## config.mk

```make
export PLATFORM = asap7
export DESIGN_NAME = spi_frame_target
export DESIGN_NICKNAME = d
export VERILOG_FILES = /design/src/rtl/spi_frame_target.sv
export SDC_FILE = /design/constraint.sdc
export NUM_CORES = 1
export LEC_CHECK = 0
export ABC_AREA = 1
export BUFFER_PORTS_ARGS = -buffer_cell BUFx2_ASAP7_75t_R
export CORE_ASPECT_RATIO = 0.5
export CORE_MARGIN = 1
export CORE_UTILIZATION = 50
export CORNER = TC
export DETAILED_ROUTE_END_ITERATION = 10
export PLACE_DENSITY_LB_ADDON = 0.1
export SLEW_MARGIN = 20
export SYNTH_ARGS = -nofsm -noshare
export SYNTH_HDL_FRONTEND = slang
export SYNTH_SLANG_ARGS = --single-unit
```

## constraint.sdc

```tcl
# times in ps, capacitances in fF
create_clock -name clk -period 1660 [get_ports clk]
set_input_delay 498 -clock clk [delete_from_list [all_inputs] [get_ports clk]]
set_output_delay 498 -clock clk [all_outputs]
set_load 10 [all_outputs]
```

## src/rtl/spi_frame_target.sv

```systemverilog
// SPI target front end: oversampled sclk/copi/chipSel, one FRAME_BITS frame per chipSel
// window in any CPOL/CPHA mode, valid/ready hand-off to the rx and tx FIFOs.
module spi_frame_target #(
    parameter int FRAME_BITS  = 66,
    parameter bit CPOL        = 1'b0,
    parameter bit CPHA        = 1'b0,
    parameter int SYNC_STAGES = 2
) (
    input  logic                  clk,
    input  logic                  rst,
    input  logic                  sclk,
    input  logic                  copi,
    input  logic                  chipSel,
    output logic                  cipo,
    output logic                  cipo_oe,
    output logic [FRAME_BITS-1:0] rx_data,
    output logic                  rx_valid,
    input  logic                  rx_ready,
    input  logic [FRAME_BITS-1:0] tx_data,
    input  logic                  tx_valid,
    output logic                  tx_ready,
    output logic                  busy,
    output logic                  frame_error,
    output logic                  overrun,
    output logic                  underrun
);

    localparam int              CW     = $clog2(FRAME_BITS + 2);
    localparam logic [CW-1:0]   FULL   = CW'(FRAME_BITS);
    localparam logic [CW-1:0]   SAT    = CW'(FRAME_BITS + 1);
    localparam logic [1:0]      RS_MAX = 2'(SYNC_STAGES);

    typedef enum logic [1:0] {RESYNC, IDLE, SHIFT} state_t;

    state_t                  state;
    logic [SYNC_STAGES-1:0]  sclk_q, cs_q, copi_q;
    logic                    sclk_d, cs_d;
    logic                    sclk_s, cs_s, copi_s;
    logic                    lead, trail, sample_edge, shift_edge, cs_fall, cs_rise;
    logic [CW-1:0]           count;
    logic [1:0]              rs_cnt;
    logic [FRAME_BITS-1:0]   rx_shift, tx_shift;
    logic                    first, close;

    always_ff @(posedge clk or posedge rst) begin
        if (rst) begin
            sclk_q <= {SYNC_STAGES{CPOL}};
            cs_q   <= '1;
            copi_q <= '0;
            sclk_d <= CPOL;
            cs_d   <= 1'b1;
        end else begin
            sclk_q <= {sclk_q[SYNC_STAGES-2:0], sclk};
            cs_q   <= {cs_q[SYNC_STAGES-2:0], chipSel};
            copi_q <= {copi_q[SYNC_STAGES-2:0], copi};
            sclk_d <= sclk_q[SYNC_STAGES-1];
            cs_d   <= cs_q[SYNC_STAGES-1];
        end
    end

    assign sclk_s      = sclk_q[SYNC_STAGES-1];
    assign cs_s        = cs_q[SYNC_STAGES-1];
    assign copi_s      = copi_q[SYNC_STAGES-1];
    assign lead        = (sclk_s != CPOL) && (sclk_d == CPOL);
    assign trail       = (sclk_s == CPOL) && (sclk_d != CPOL);
    assign sample_edge = CPHA ? trail : lead;
    assign shift_edge  = CPHA ? lead : trail;
    assign cs_fall     = !cs_s && cs_d;
    assign cs_rise     = cs_s && !cs_d;

    assign cipo    = (state == SHIFT) && tx_shift[FRAME_BITS-1];
    assign cipo_oe = !cs_s;
    assign busy    = (state == SHIFT);

    always_ff @(posedge clk or posedge rst) begin
        if (rst) begin
            state       <= RESYNC;
            rs_cnt      <= '0;
            count       <= '0;
            rx_shift    <= '0;
            tx_shift    <= '0;
            first       <= 1'b0;
            close       <= 1'b0;
            rx_data     <= '0;
            rx_valid    <= 1'b0;
            tx_ready    <= 1'b0;
            frame_error <= 1'b0;
            overrun     <= 1'b0;
            underrun    <= 1'b0;
        end else begin
            tx_ready    <= 1'b0;
            frame_error <= 1'b0;
            overrun     <= 1'b0;
            underrun    <= 1'b0;
            close       <= 1'b0;

            if (rx_valid && rx_ready)
                rx_valid <= 1'b0;

            // Frame close is evaluated one cycle after the chipSel rise; count is still intact.
            if (close) begin
                if (count == FULL) begin
                    if (!rx_valid || rx_ready) begin
                        rx_data  <= rx_shift;
                        rx_valid <= 1'b1;
                    end else begin
                        overrun <= 1'b1;
                    end
                end else begin
                    frame_error <= 1'b1;
                end
            end

            case (state)
                // Synchroniser resets to chipSel=1, so a high level only counts once
                // it has been seen for longer than the chain can hold reset values.
                RESYNC: begin
                    if (cs_s) begin
                        if (rs_cnt == RS_MAX)
                            state <= IDLE;
                        else
                            rs_cnt <= rs_cnt + 2'd1;
                    end else begin
                        rs_cnt <= '0;
                    end
                end
                IDLE: begin
                    if (cs_fall) begin
                        state <= SHIFT;
                        count <= '0;
                        first <= 1'b1;
                        if (tx_valid) begin
                            tx_shift <= tx_data;
                            tx_ready <= 1'b1;
                        end else begin
                            tx_shift <= '0;
                            underrun <= 1'b1;
                        end
                    end
                end
                SHIFT: begin
                    if (cs_rise) begin
                        state <= IDLE;
                        close <= 1'b1;
                    end else begin
                        if (sample_edge) begin
                            if (count < FULL)
                                rx_shift <= {rx_shift[FRAME_BITS-2:0], copi_s};
                            if (count != SAT)
                                count <= count + CW'(1);
                        end
                        if (shift_edge) begin
                            if (CPHA && first)
                                first <= 1'b0;
                            else
                                tx_shift <= {tx_shift[FRAME_BITS-2:0], 1'b0};
                        end
                    end
                end
                default: state <= RESYNC;
            endcase
        end
    end

endmodule

```

==> impl_metrics.py, run 1 <==
metrics = {
    "outcome": {
        "outcome": "finished, violations left",
        "violations": "max-slew violations",
    },
    "yosys": {
        "synth_most_common_cell": "DFFASRHQNx1",
        "ys.flop_type": "DFFASRHQNx1",
        "async_flop_share": 1.00,
        "synth_commonest_cells": "DFFASRHQNx1 (223), INVx1 (172), NAND2x1 (171), OAI21x1 (141), OR3x1 (66)",
        "synthCells": 1093,
        "yosysTopAreaCell": "DFFASRHQNx1",
        "ys_seq_elements": 223,
        "avgSynthCellArea_sq_um": 0.148,
        "ys_types": 30,
        "yosysWarnings": 1,
        "synth_area_sq_um": 162,
        "synth.area.top_cells": "DFFASRHQNx1 (52%), OAI21x1 (10%), NAND2x1 (9.2%)",
        "seq_area_frac_synth": 0.521,
        "synth_top_cell_area_share": 0.521,
    },
    "worst_setup_path": {
        "crit_path_start_kind": "flip-flop",
        "cp_max_fo": 10,
        "arrival_ps": 312,
        "cp-end-kind": "output pin",
        "rr_startpoint": "state[0]",
        "critical_path_class": "flip-flop to output pin",
        "worstPathRequired_ps": 1162,
        "crit_start": "state[1]",
    },
    "layout": {
        "seq_area_sq_um": 84.5,
        "nets": 1481,
        "antennaDiodeCount": 0,
        "area_growth_pct": 14.6,
        "fill_cells": 1725,
        "drive_above_1_share": 0.183,
        "layoutNonFillerInstCount": 1529,
        "multi_input_area_sq_um": 62.8,
    },
    "job": {
        "max_cap_violations": 0,
    },
    "sta": {
        "setup_slack_ps": 850,
        "max_freq_mhz": 1230,
        "fin_crit_sh": 0.488,
        "skew_ps": 6.33,
        "holdWs_ps": 44.5,
        "tightest_slew_ps": 508,
        "finalMaxSlewViolations": 93,
        "finalCriticalPeriod_ps": 810,
        "maxSlewHeadroom": -0.587,
        "setup_violations": 0,
        "tns_ps": 0,
        "grt_setup_unrepaired": "false",
        "final_hold_viol_count": 0,
    },
    "die": {
        "start_util": 0.513,
        "rows": 46,
        "die_y_um": 14.7,
        "die_area_sq_um": 405,
        "core_area_sq_um": 316,
        "ioPinCount": 147,
        "die_w_um": 27.5,
    },
    "detailed_routing": {
        "vias": 10322,
        "routed_wl_mm": 2.75,
        "first_iter_violations": 337,
        "drc": 0,
        "ant_nets": 0,
        "wl_per_cell_um": 1.80,
        "viasPerCell": 6.75,
        "first_pass_iters": 4,
    },
    "place": {
        "dp_hpwl_mm": 1.73,
        "port_buffers": 146,
        "dp.cells": 1507,
        "place_worst_setup_slack_ps": 892,
        "gp_congestion": 0.518,
    },
    "clock_tree": {
        "cts_resized": 0,
        "cts_buffers": 13,
        "clkTransAtPathRegs_ps": 18,
        "cts_buffer_depth": 3,
        "clock-root-buffer": "BUFx8",
        "cts_sinks": 223,
        "worstSkewPairLatency_ps": 80,
        "ctsHoldBuffers": 0,
        "cts_tree": "done",
        "post-cts-setup-buffers": 0,
        "cts_max_level": 1,
    },
    "global_route": {
        "grt_pass1_wl_mm": 4.58,
        "grt_usage": 0.0827,
        "grt_overflow": 0,
        "grt_max_degree": 134,
        "grt_pass1_vias": 9850,
    },
    "power": {
        "pwr_density_cell_mw_per_mm2": 2370,
        "power_mw": 0.440,
        "p_leak_nw": 115,
        "peakVddDrop_mv": 0.968,
    },
    "min_path": {
        "hold_class": "flip-flop to flip-flop",
        "worstHoldStart": "sclk_q[0]",
    },
}
[final cells by class]
type | count | area share
clock buffers | 18 | 0.0249
clock inverters | 2 | 0.00102
inverters | 175 | 0.0417
multi-input cells | 614 | 0.338
flip-flops and latches | 223 | 0.455
well taps | 116 | 0.0182
tie cells | 223 | 0.0525
repair buffers | 158 | 0.0693
[state kept, by name (all words and copies together) (netlist names), 2 cells and up]
signal    cells
rx_data      66
rx_shift     66
tx_shift     66
count         7
copi_q        2
cs_q          2
rs_cnt        2
sclk_q        2
state         2
[worst max-delay path: stages, from the launching register on]
cell and delay [ps]:
DFFASRHQNx1 83, INVx1 25, NAND2x1 57, NOR2x1 24, BUFx2 41
[layer usage]
layer | wire, um | vias up | GRT usage
M6 | 0 | 0 | 0
M1 | - | 3914 | -
M7 | 0 | - | 0
M2 | 1070 | 5876 | 0.192
M4 | 196 | 118 | 0.0240
M3 | 1370 | 414 | 0.170
M5 | 116 | 0 | 0.0188
[power by group]
part	total [mW]	internal [mW]	switching, mW
clock network	0.113	0.0590	0.0538
logic	0.138	0.0656	0.0719
registers	0.190	0.167	0.0222
[through the flow]
step | area (sq um) | util
after floorplan | 172 | -
after global placement | 180 | 0.569
after detailed placement | 181 | 0.572
after CTS | 185 | 0.587
after global routing | 186 | 0.588
final | 186 | 0.588
[final timing paths]
kind,end,slack (ps),cells after the start
max,cipo,850,4
min,sclk_q[1],44,1
max reg2reg,rx_shift[51],1058,10
min reg2reg,sclk_q[1],44,1
max in group asynchronous,cs_q[0],940,5
min in group asynchronous,rx_data[56],450,2
[cells in the final DEF (no fill, tap or decap), types with 2 or more instances in the layout]
cell type,n
AND2x2,2
AND3x1,3
AO21x1,60
AO22x1,65
AOI21x1,5
BUFx16f,10
BUFx2,146
BUFx24,2
BUFx3,5
BUFx6f,3
BUFx8,7
DFFASRHQNx1,223
INVx1,171
INVx2,3
NAND2x1,171
NAND2x2,4
NOR2x1,20
NOR2x2,2
NOR3x1,2
OA21x2,65
OAI21x1,141
OR3x1,66
TIEHIx1,223
XOR2x2,2
[cells by family (layout without fill, tap and decap cells)]
| kind of cell | Yosys count | in the layout | share of synthesized area |
|---|---|---|---|
| flip-flops | 223 | 223 | 0.521 |
| buffers and inverters | 255 | 353 | 0.0914 |
| other | 1 | 223 | 0.000270 |
| XOR/XNOR | 2 | 2 | 0.00198 |
| AO/OA/AOI/OAI | 338 | 338 | 0.232 |
| AND/OR/NAND/NOR | 274 | 274 | 0.153 |
(Power assumes the default switching activity.)
==> run 2, diff against run 1 <==
--- a/config.mk
+++ b/config.mk
@@ -5,7 +5,7 @@
 export SDC_FILE = /design/constraint.sdc
 export NUM_CORES = 1
 export LEC_CHECK = 0
-export ABC_AREA = 1
+export ABC_AREA = 0
 export BUFFER_PORTS_ARGS = -buffer_cell BUFx2_ASAP7_75t_R
 export CORE_ASPECT_RATIO = 0.5
 export CORE_MARGIN = 1
==> constraint.sdc (replaced) <==
# times in ps, capacitances in fF
create_clock -name clk -period 710 [get_ports clk]
set_input_delay 213 -clock clk [delete_from_list [all_inputs] [get_ports clk]]
set_output_delay 213 -clock clk [all_outputs]
set_load 10 [all_outputs]
==> impl_metrics.py, run 2 <==
metrics = {
    "outcome": {
        "outcome": "finished, final reports clean",
    },
    "sta": {
        "final_hold_viol_count": 0,
        "max_freq_mhz": 1700,
        "holdWs_ps": 46.4,
        "tns_ps": 0,
        "finalMaxSlewViolations": 0,
        "finalCriticalPeriod_ps": 590,
        "fin_crit_sh": 0.830,
        "skew_ps": 8.04,
        "maxSlewHeadroom": 0.300,
        "tightest_slew_ps": 224,
        "grt_setup_unrepaired": "false",
        "setup_violations": 0,
    },
    "global_route": {
        "grt_pass1_vias": 9040,
        "grt_overflow": 0,
        "grt_pass1_wl_mm": 4.35,
        "grt_max_degree": 122,
        "grt_usage": 0.0817,
    },
    "yosys": {
        "synth.area.top_cells": "DFFASRHQNx1 (55%), AOI21x1 (10%), NAND3x1 (6.7%)",
        "yosysWarnings": 1,
        "avgSynthCellArea_sq_um": 0.169,
        "seq_area_frac_synth": 0.546,
        "async_flop_share": 1.00,
        "ys_types": 33,
        "synth_most_common_cell": "DFFASRHQNx1",
        "yosysTopAreaCell": "DFFASRHQNx1",
        "synth_top_cell_area_share": 0.546,
        "ys.flop_type": "DFFASRHQNx1",
        "synthCells": 914,
        "ys_seq_elements": 223,
        "synth_area_sq_um": 155,
        "synth_commonest_cells": "DFFASRHQNx1 (223), AOI21x1 (134), INVx1 (89), AND2x2 (73)",
    },
    "detailed_routing": {
        "highest_layer": "M5",
        "first_iter_violations": 240,
        "routed_wl_mm": 2.59,
        "drc": 0,
        "dr_wl_m3_mm": 1.34,
        "wl_m4_um": 186,
        "wl_per_cell_um": 1.94,
        "first_pass_iters": 4,
        "wl_m2_um": 959,
        "vias": 9543,
        "viasPerCell": 7.16,
        "ant_nets": 0,
    },
    "die": {
        "core_area_sq_um": 302,
        "die_y_um": 14.4,
        "die_w_um": 26.9,
        "start_util": 0.513,
        "rows": 45,
        "die_area_sq_um": 388,
        "ioPinCount": 147,
    },
    "clock_tree": {
        "worstSkewPairLatency_ps": 80,
        "cts_buffers": 12,
        "cts_resized": 0,
        "clkTransAtPathRegs_ps": 17,
        "cts_max_level": 1,
        "ctsHoldBuffers": 0,
        "post-cts-setup-buffers": 0,
        "cts_buffer_depth": 3,
        "clock-root-buffer": "BUFx8",
        "cts_sinks": 223,
        "cts_tree": "done",
    },
    "layout": {
        "top_regs": "rx_data: 66 flops, rx_shift: 66 flops, tx_shift: 66 flops",
        "layout_common_cells": "DFFASRHQNx1 (223), TIEHIx1 (223), BUFx2 (147), AOI21x1 (134), INVx1 (88)",
        "fill_cells": 1574,
        "nets": 1310,
        "layoutNonFillerInstCount": 1333,
        "final_cell_area_sq_um": 177,
        "area_growth_pct": 14.4,
        "antennaDiodeCount": 0,
        "drive_above_1_share": 0.320,
    },
    "job": {
        "max_cap_violations": 0,
    },
    "worst_setup_path": {
        "path_cells": "INVx2 -> NAND2x2 -> INVx1 -> BUFx2",
        "cp-end-kind": "output pin",
        "arrival_ps": 377,
        "cpMaxStageDelayCell": "DFFASRHQNx1",
        "worstPathRequired_ps": 497,
        "crit_path_start_kind": "flip-flop",
        "max_stage_delay_ps": 82,
        "cp_max_fo": 37,
        "path_buf_inv": 3,
        "critical_path_class": "flip-flop to output pin",
        "cp_top_family": "buffers and inverters",
    },
    "power": {
        "power_mw": 1.10,
        "pwr_density_cell_mw_per_mm2": 6220,
        "p_leak_nw": 129,
        "peakVddDrop_mv": 2.18,
    },
    "place": {
        "port_buffers": 146,
        "gp_congestion": 0.515,
        "dp_hpwl_mm": 1.69,
        "dp.cells": 1313,
        "postPlaceCellArea_sq_um": 172,
    },
    "min_path": {
        "hold_class": "flip-flop to flip-flop",
    },
}
-- run 2: cell families after synthesis --
logic type	synth area share
buffers and inverters	0.0693
AND/OR/NAND/NOR	0.169
other	0.000283
flip-flops	0.546
AO/OA/AOI/OAI	0.214
XOR/XNOR	0.00104
-- run 2: report_power, final --
part | internal [mW] | total [mW] | leakage [nW] | switching (mW)
registers | 0.481 | 0.595 | 37.1 | 0.114
clock network | 0.136 | 0.258 | 7.14 | 0.122
logic | 0.109 | 0.248 | 85.1 | 0.139
-- run 2: path summary, 6_finish.rpt --
check / from / endpoint / slack (ps) / cells after the start
worst max-delay path: state[1] / busy / 120 / 4
worst min register to register: cs_q[0] / cs_q[1] / 46 / 1
worst min-delay path: cs_q[0] / cs_q[1] / 46 / 1
max in group asynchronous: rst / rx_shift[26] / 384 / 3
worst max register to register: state[1] / tx_shift[16] / 299 / 6
min in group asynchronous: rst / rx_data[21] / 165 / 2
-- run 2: layout make-up --
cell class | count | area [sq um] | area share
sequential | 223 | 84.5 | 0.478
multi-input combinational | 531 | 59.4 | 0.336
timing repair buffer | 155 | 11.9 | 0.0670
tie | 223 | 9.75 | 0.0551
clock buffer | 19 | 4.64 | 0.0262
inverter | 91 | 4.08 | 0.0231
tap | 90 | 2.62 | 0.0148
clock inverter | 1 | 0.0729 | 0.000412
-- run 2: per-stage QoR --
step / setup slack (ps) / util
after floorplan: 70.4 / -
after global placement: 207 / 0.571
after detailed placement: 201 / 0.571
after CTS: 114 / 0.586
after global routing: 99.6 / 0.586
final: 120 / 0.586
-- run 2: worst reg2reg max path: cells and delay by family, from the launching register on --
family / cells / stage delay, ps
and+or+nand+nor: 2 / 121
buffers and inverters: 2 / 124
DFF: 1 / 82
AOI/OAI and AO/OA: 2 / 61
-- run 2: layer usage --
layer	vias up	track usage
M6	0	0
M1	3475	-
M5	0	0.0186
M2	5509	0.185
M3	437	0.175
M7	-	0
M4	122	0.0197
==> run 3, diff against run 2 <==
==> constraint.sdc (replaced) <==
# times in ps, capacitances in fF
create_clock -name clk -period 510 [get_ports clk]
set_input_delay 153 -clock clk [delete_from_list [all_inputs] [get_ports clk]]
set_output_delay 153 -clock clk [all_outputs]
set_load 10 [all_outputs]
==> impl_metrics.py, run 3 (synthesis results as in run 2) <==
metrics = {
    "outcome": {
        "outcome": "finished, final reports clean",
    },
    "die": {
        "die_w_um": 26.9,
        "start_util": 0.513,
        "die_y_um": 14.4,
        "die_area_sq_um": 388,
        "rows": 45,
        "ioPinCount": 147,
        "core_area_sq_um": 302,
    },
    "detailed_routing": {
        "vias": 9449,
        "wl_per_cell_um": 1.96,
        "wl_m2_um": 986,
        "ant_nets": 0,
        "drc": 0,
        "viasPerCell": 7.08,
        "wl_m4_um": 176,
        "first_iter_violations": 386,
        "routed_wl_mm": 2.62,
        "first_pass_iters": 3,
        "dr_wl_m3_mm": 1.36,
    },
    "worst_setup_path": {
        "r2r_end": "tx_shift[28]",
        "worstPathRequired_ps": 357,
        "max_stage_delay_ps": 84,
        "cp_max_fo": 8,
        "crit_path_start_kind": "flip-flop",
        "rr_startpoint": "state[0]",
        "reg2reg_slack_ps": 139,
        "critical_path_class": "flip-flop to output pin",
        "path_buf_inv": 3,
        "cpMaxStageDelayCell": "DFFASRHQNx1",
        "arrival_ps": 287,
        "reg2reg_depth": 5,
        "cp_top_family": "buffers and inverters",
        "path_cells": "INVx2 -> NAND2x2 -> INVx1 -> BUFx2",
        "cp-end-kind": "output pin",
    },
    "global_route": {
        "m4_usage": 0.0246,
        "grt_overflow": 0,
        "m3_usage": 0.173,
        "grt_pass1_wl_mm": 4.30,
        "m2_usage": 0.184,
        "grt_max_degree": 133,
        "grt_busiest_layer": "M2",
        "grt_pass1_vias": 8939,
        "grt_usage": 0.0818,
    },
    "place": {
        "port_buffers": 146,
        "gp_congestion": 0.514,
        "dp_hpwl_mm": 1.73,
    },
    "sta": {
        "maxSlewHeadroom": 0.166,
        "finalCriticalPeriod_ps": 440,
        "fin_crit_sh": 0.862,
        "tightest_slew_ps": 267,
        "skew_ps": 7.22,
        "finalMaxSlewViolations": 0,
        "setup_violations": 0,
        "tns_ps": 0,
        "grt_setup_unrepaired": "false",
        "max_freq_mhz": 2270,
        "final_hold_viol_count": 0,
        "holdWs_ps": 46.0,
    },
    "layout": {
        "layout_common_cells": "DFFASRHQNx1 (223), TIEHIx1 (223), BUFx2 (146), AOI21x1 (134), INVx1 (88)",
        "area_growth_pct": 14.7,
        "drive_above_1_share": 0.321,
        "top_regs": "rx_data: 66 flops, rx_shift: 66 flops, tx_shift: 66 flops",
        "antennaDiodeCount": 0,
        "nets": 1315,
    },
    "clock_tree": {
        "ctsHoldBuffers": 0,
        "cts_tree": "done",
        "post-cts-setup-buffers": 0,
        "cts_buffer_depth": 3,
        "cts_resized": 0,
        "worstSkewPairLatency_ps": 81,
        "cts_buffers": 13,
        "clkTransAtPathRegs_ps": 17,
        "clock-root-buffer": "BUFx8",
        "cts_max_level": 1,
        "cts_sinks": 223,
    },
    "job": {
        "max_cap_violations": 0,
    },
    "power": {
        "p_leak_nw": 130,
        "pwr_density_cell_mw_per_mm2": 8620,
        "peakVddDrop_mv": 2.96,
    },
    "min_path": {
        "hold_depth": 1,
        "min_to": "cs_q[1]",
        "worstHoldStart": "cs_q[0]",
        "hold_class": "flip-flop to flip-flop",
    },
}
-- run 3: metal layers --
| layer | up-vias | part of all wire |
|---|---|---|
| M1 | 3482 | - |
| M2 | 5443 | 0.38 |
| M3 | 403 | 0.52 |
| M4 | 121 | 0.067 |
| M5 | 0 | 0.037 |
| M6 | 0 | 0 |
| M7 | - | 0 |
-- run 3: cell type report --
class	count	area, sq um
timing repair buffer	159	12.3
inverter	91	4.08
clock buffer	17	4.36
tie	223	9.75
tap	90	2.62
fill	1586	124
multi-input combinational	531	59.4
sequential	223	84.5
clock inverter	1	0.350
-- run 3: worst max-delay path by stage --
stage,start,endpoint,depth (start not counted)
finish,state[1],busy,4
detailed placement,tx_valid,tx_shift[21],5
CTS,state[1],busy,4
floorplan,rst,cs_d,1
global route,state[1],busy,4
global placement,tx_valid,tx_shift[24],5
-- run 3: power breakdown --
part | internal [mW] | total (mW) | switching, mW
Combinational | 0.153 | 0.347 | 0.194
Clock | 0.180 | 0.352 | 0.171
Sequential | 0.671 | 0.830 | 0.160
-- run 3: metrics by stage --
step	std cells	worst slack, ps	util	instance area (sq um)	total power [mW]
2_1_floorplan	1136	71.2	-	164	1.14
4_1_cts	1335	69.3	0.588	177	1.54
3_3_place_gp	1317	139	0.572	173	1.18
5_1_grt	1335	56.5	0.588	177	1.58
3_5_place_dp	1317	138	0.572	173	1.19
6_report	1335	70.4	0.588	177	1.53
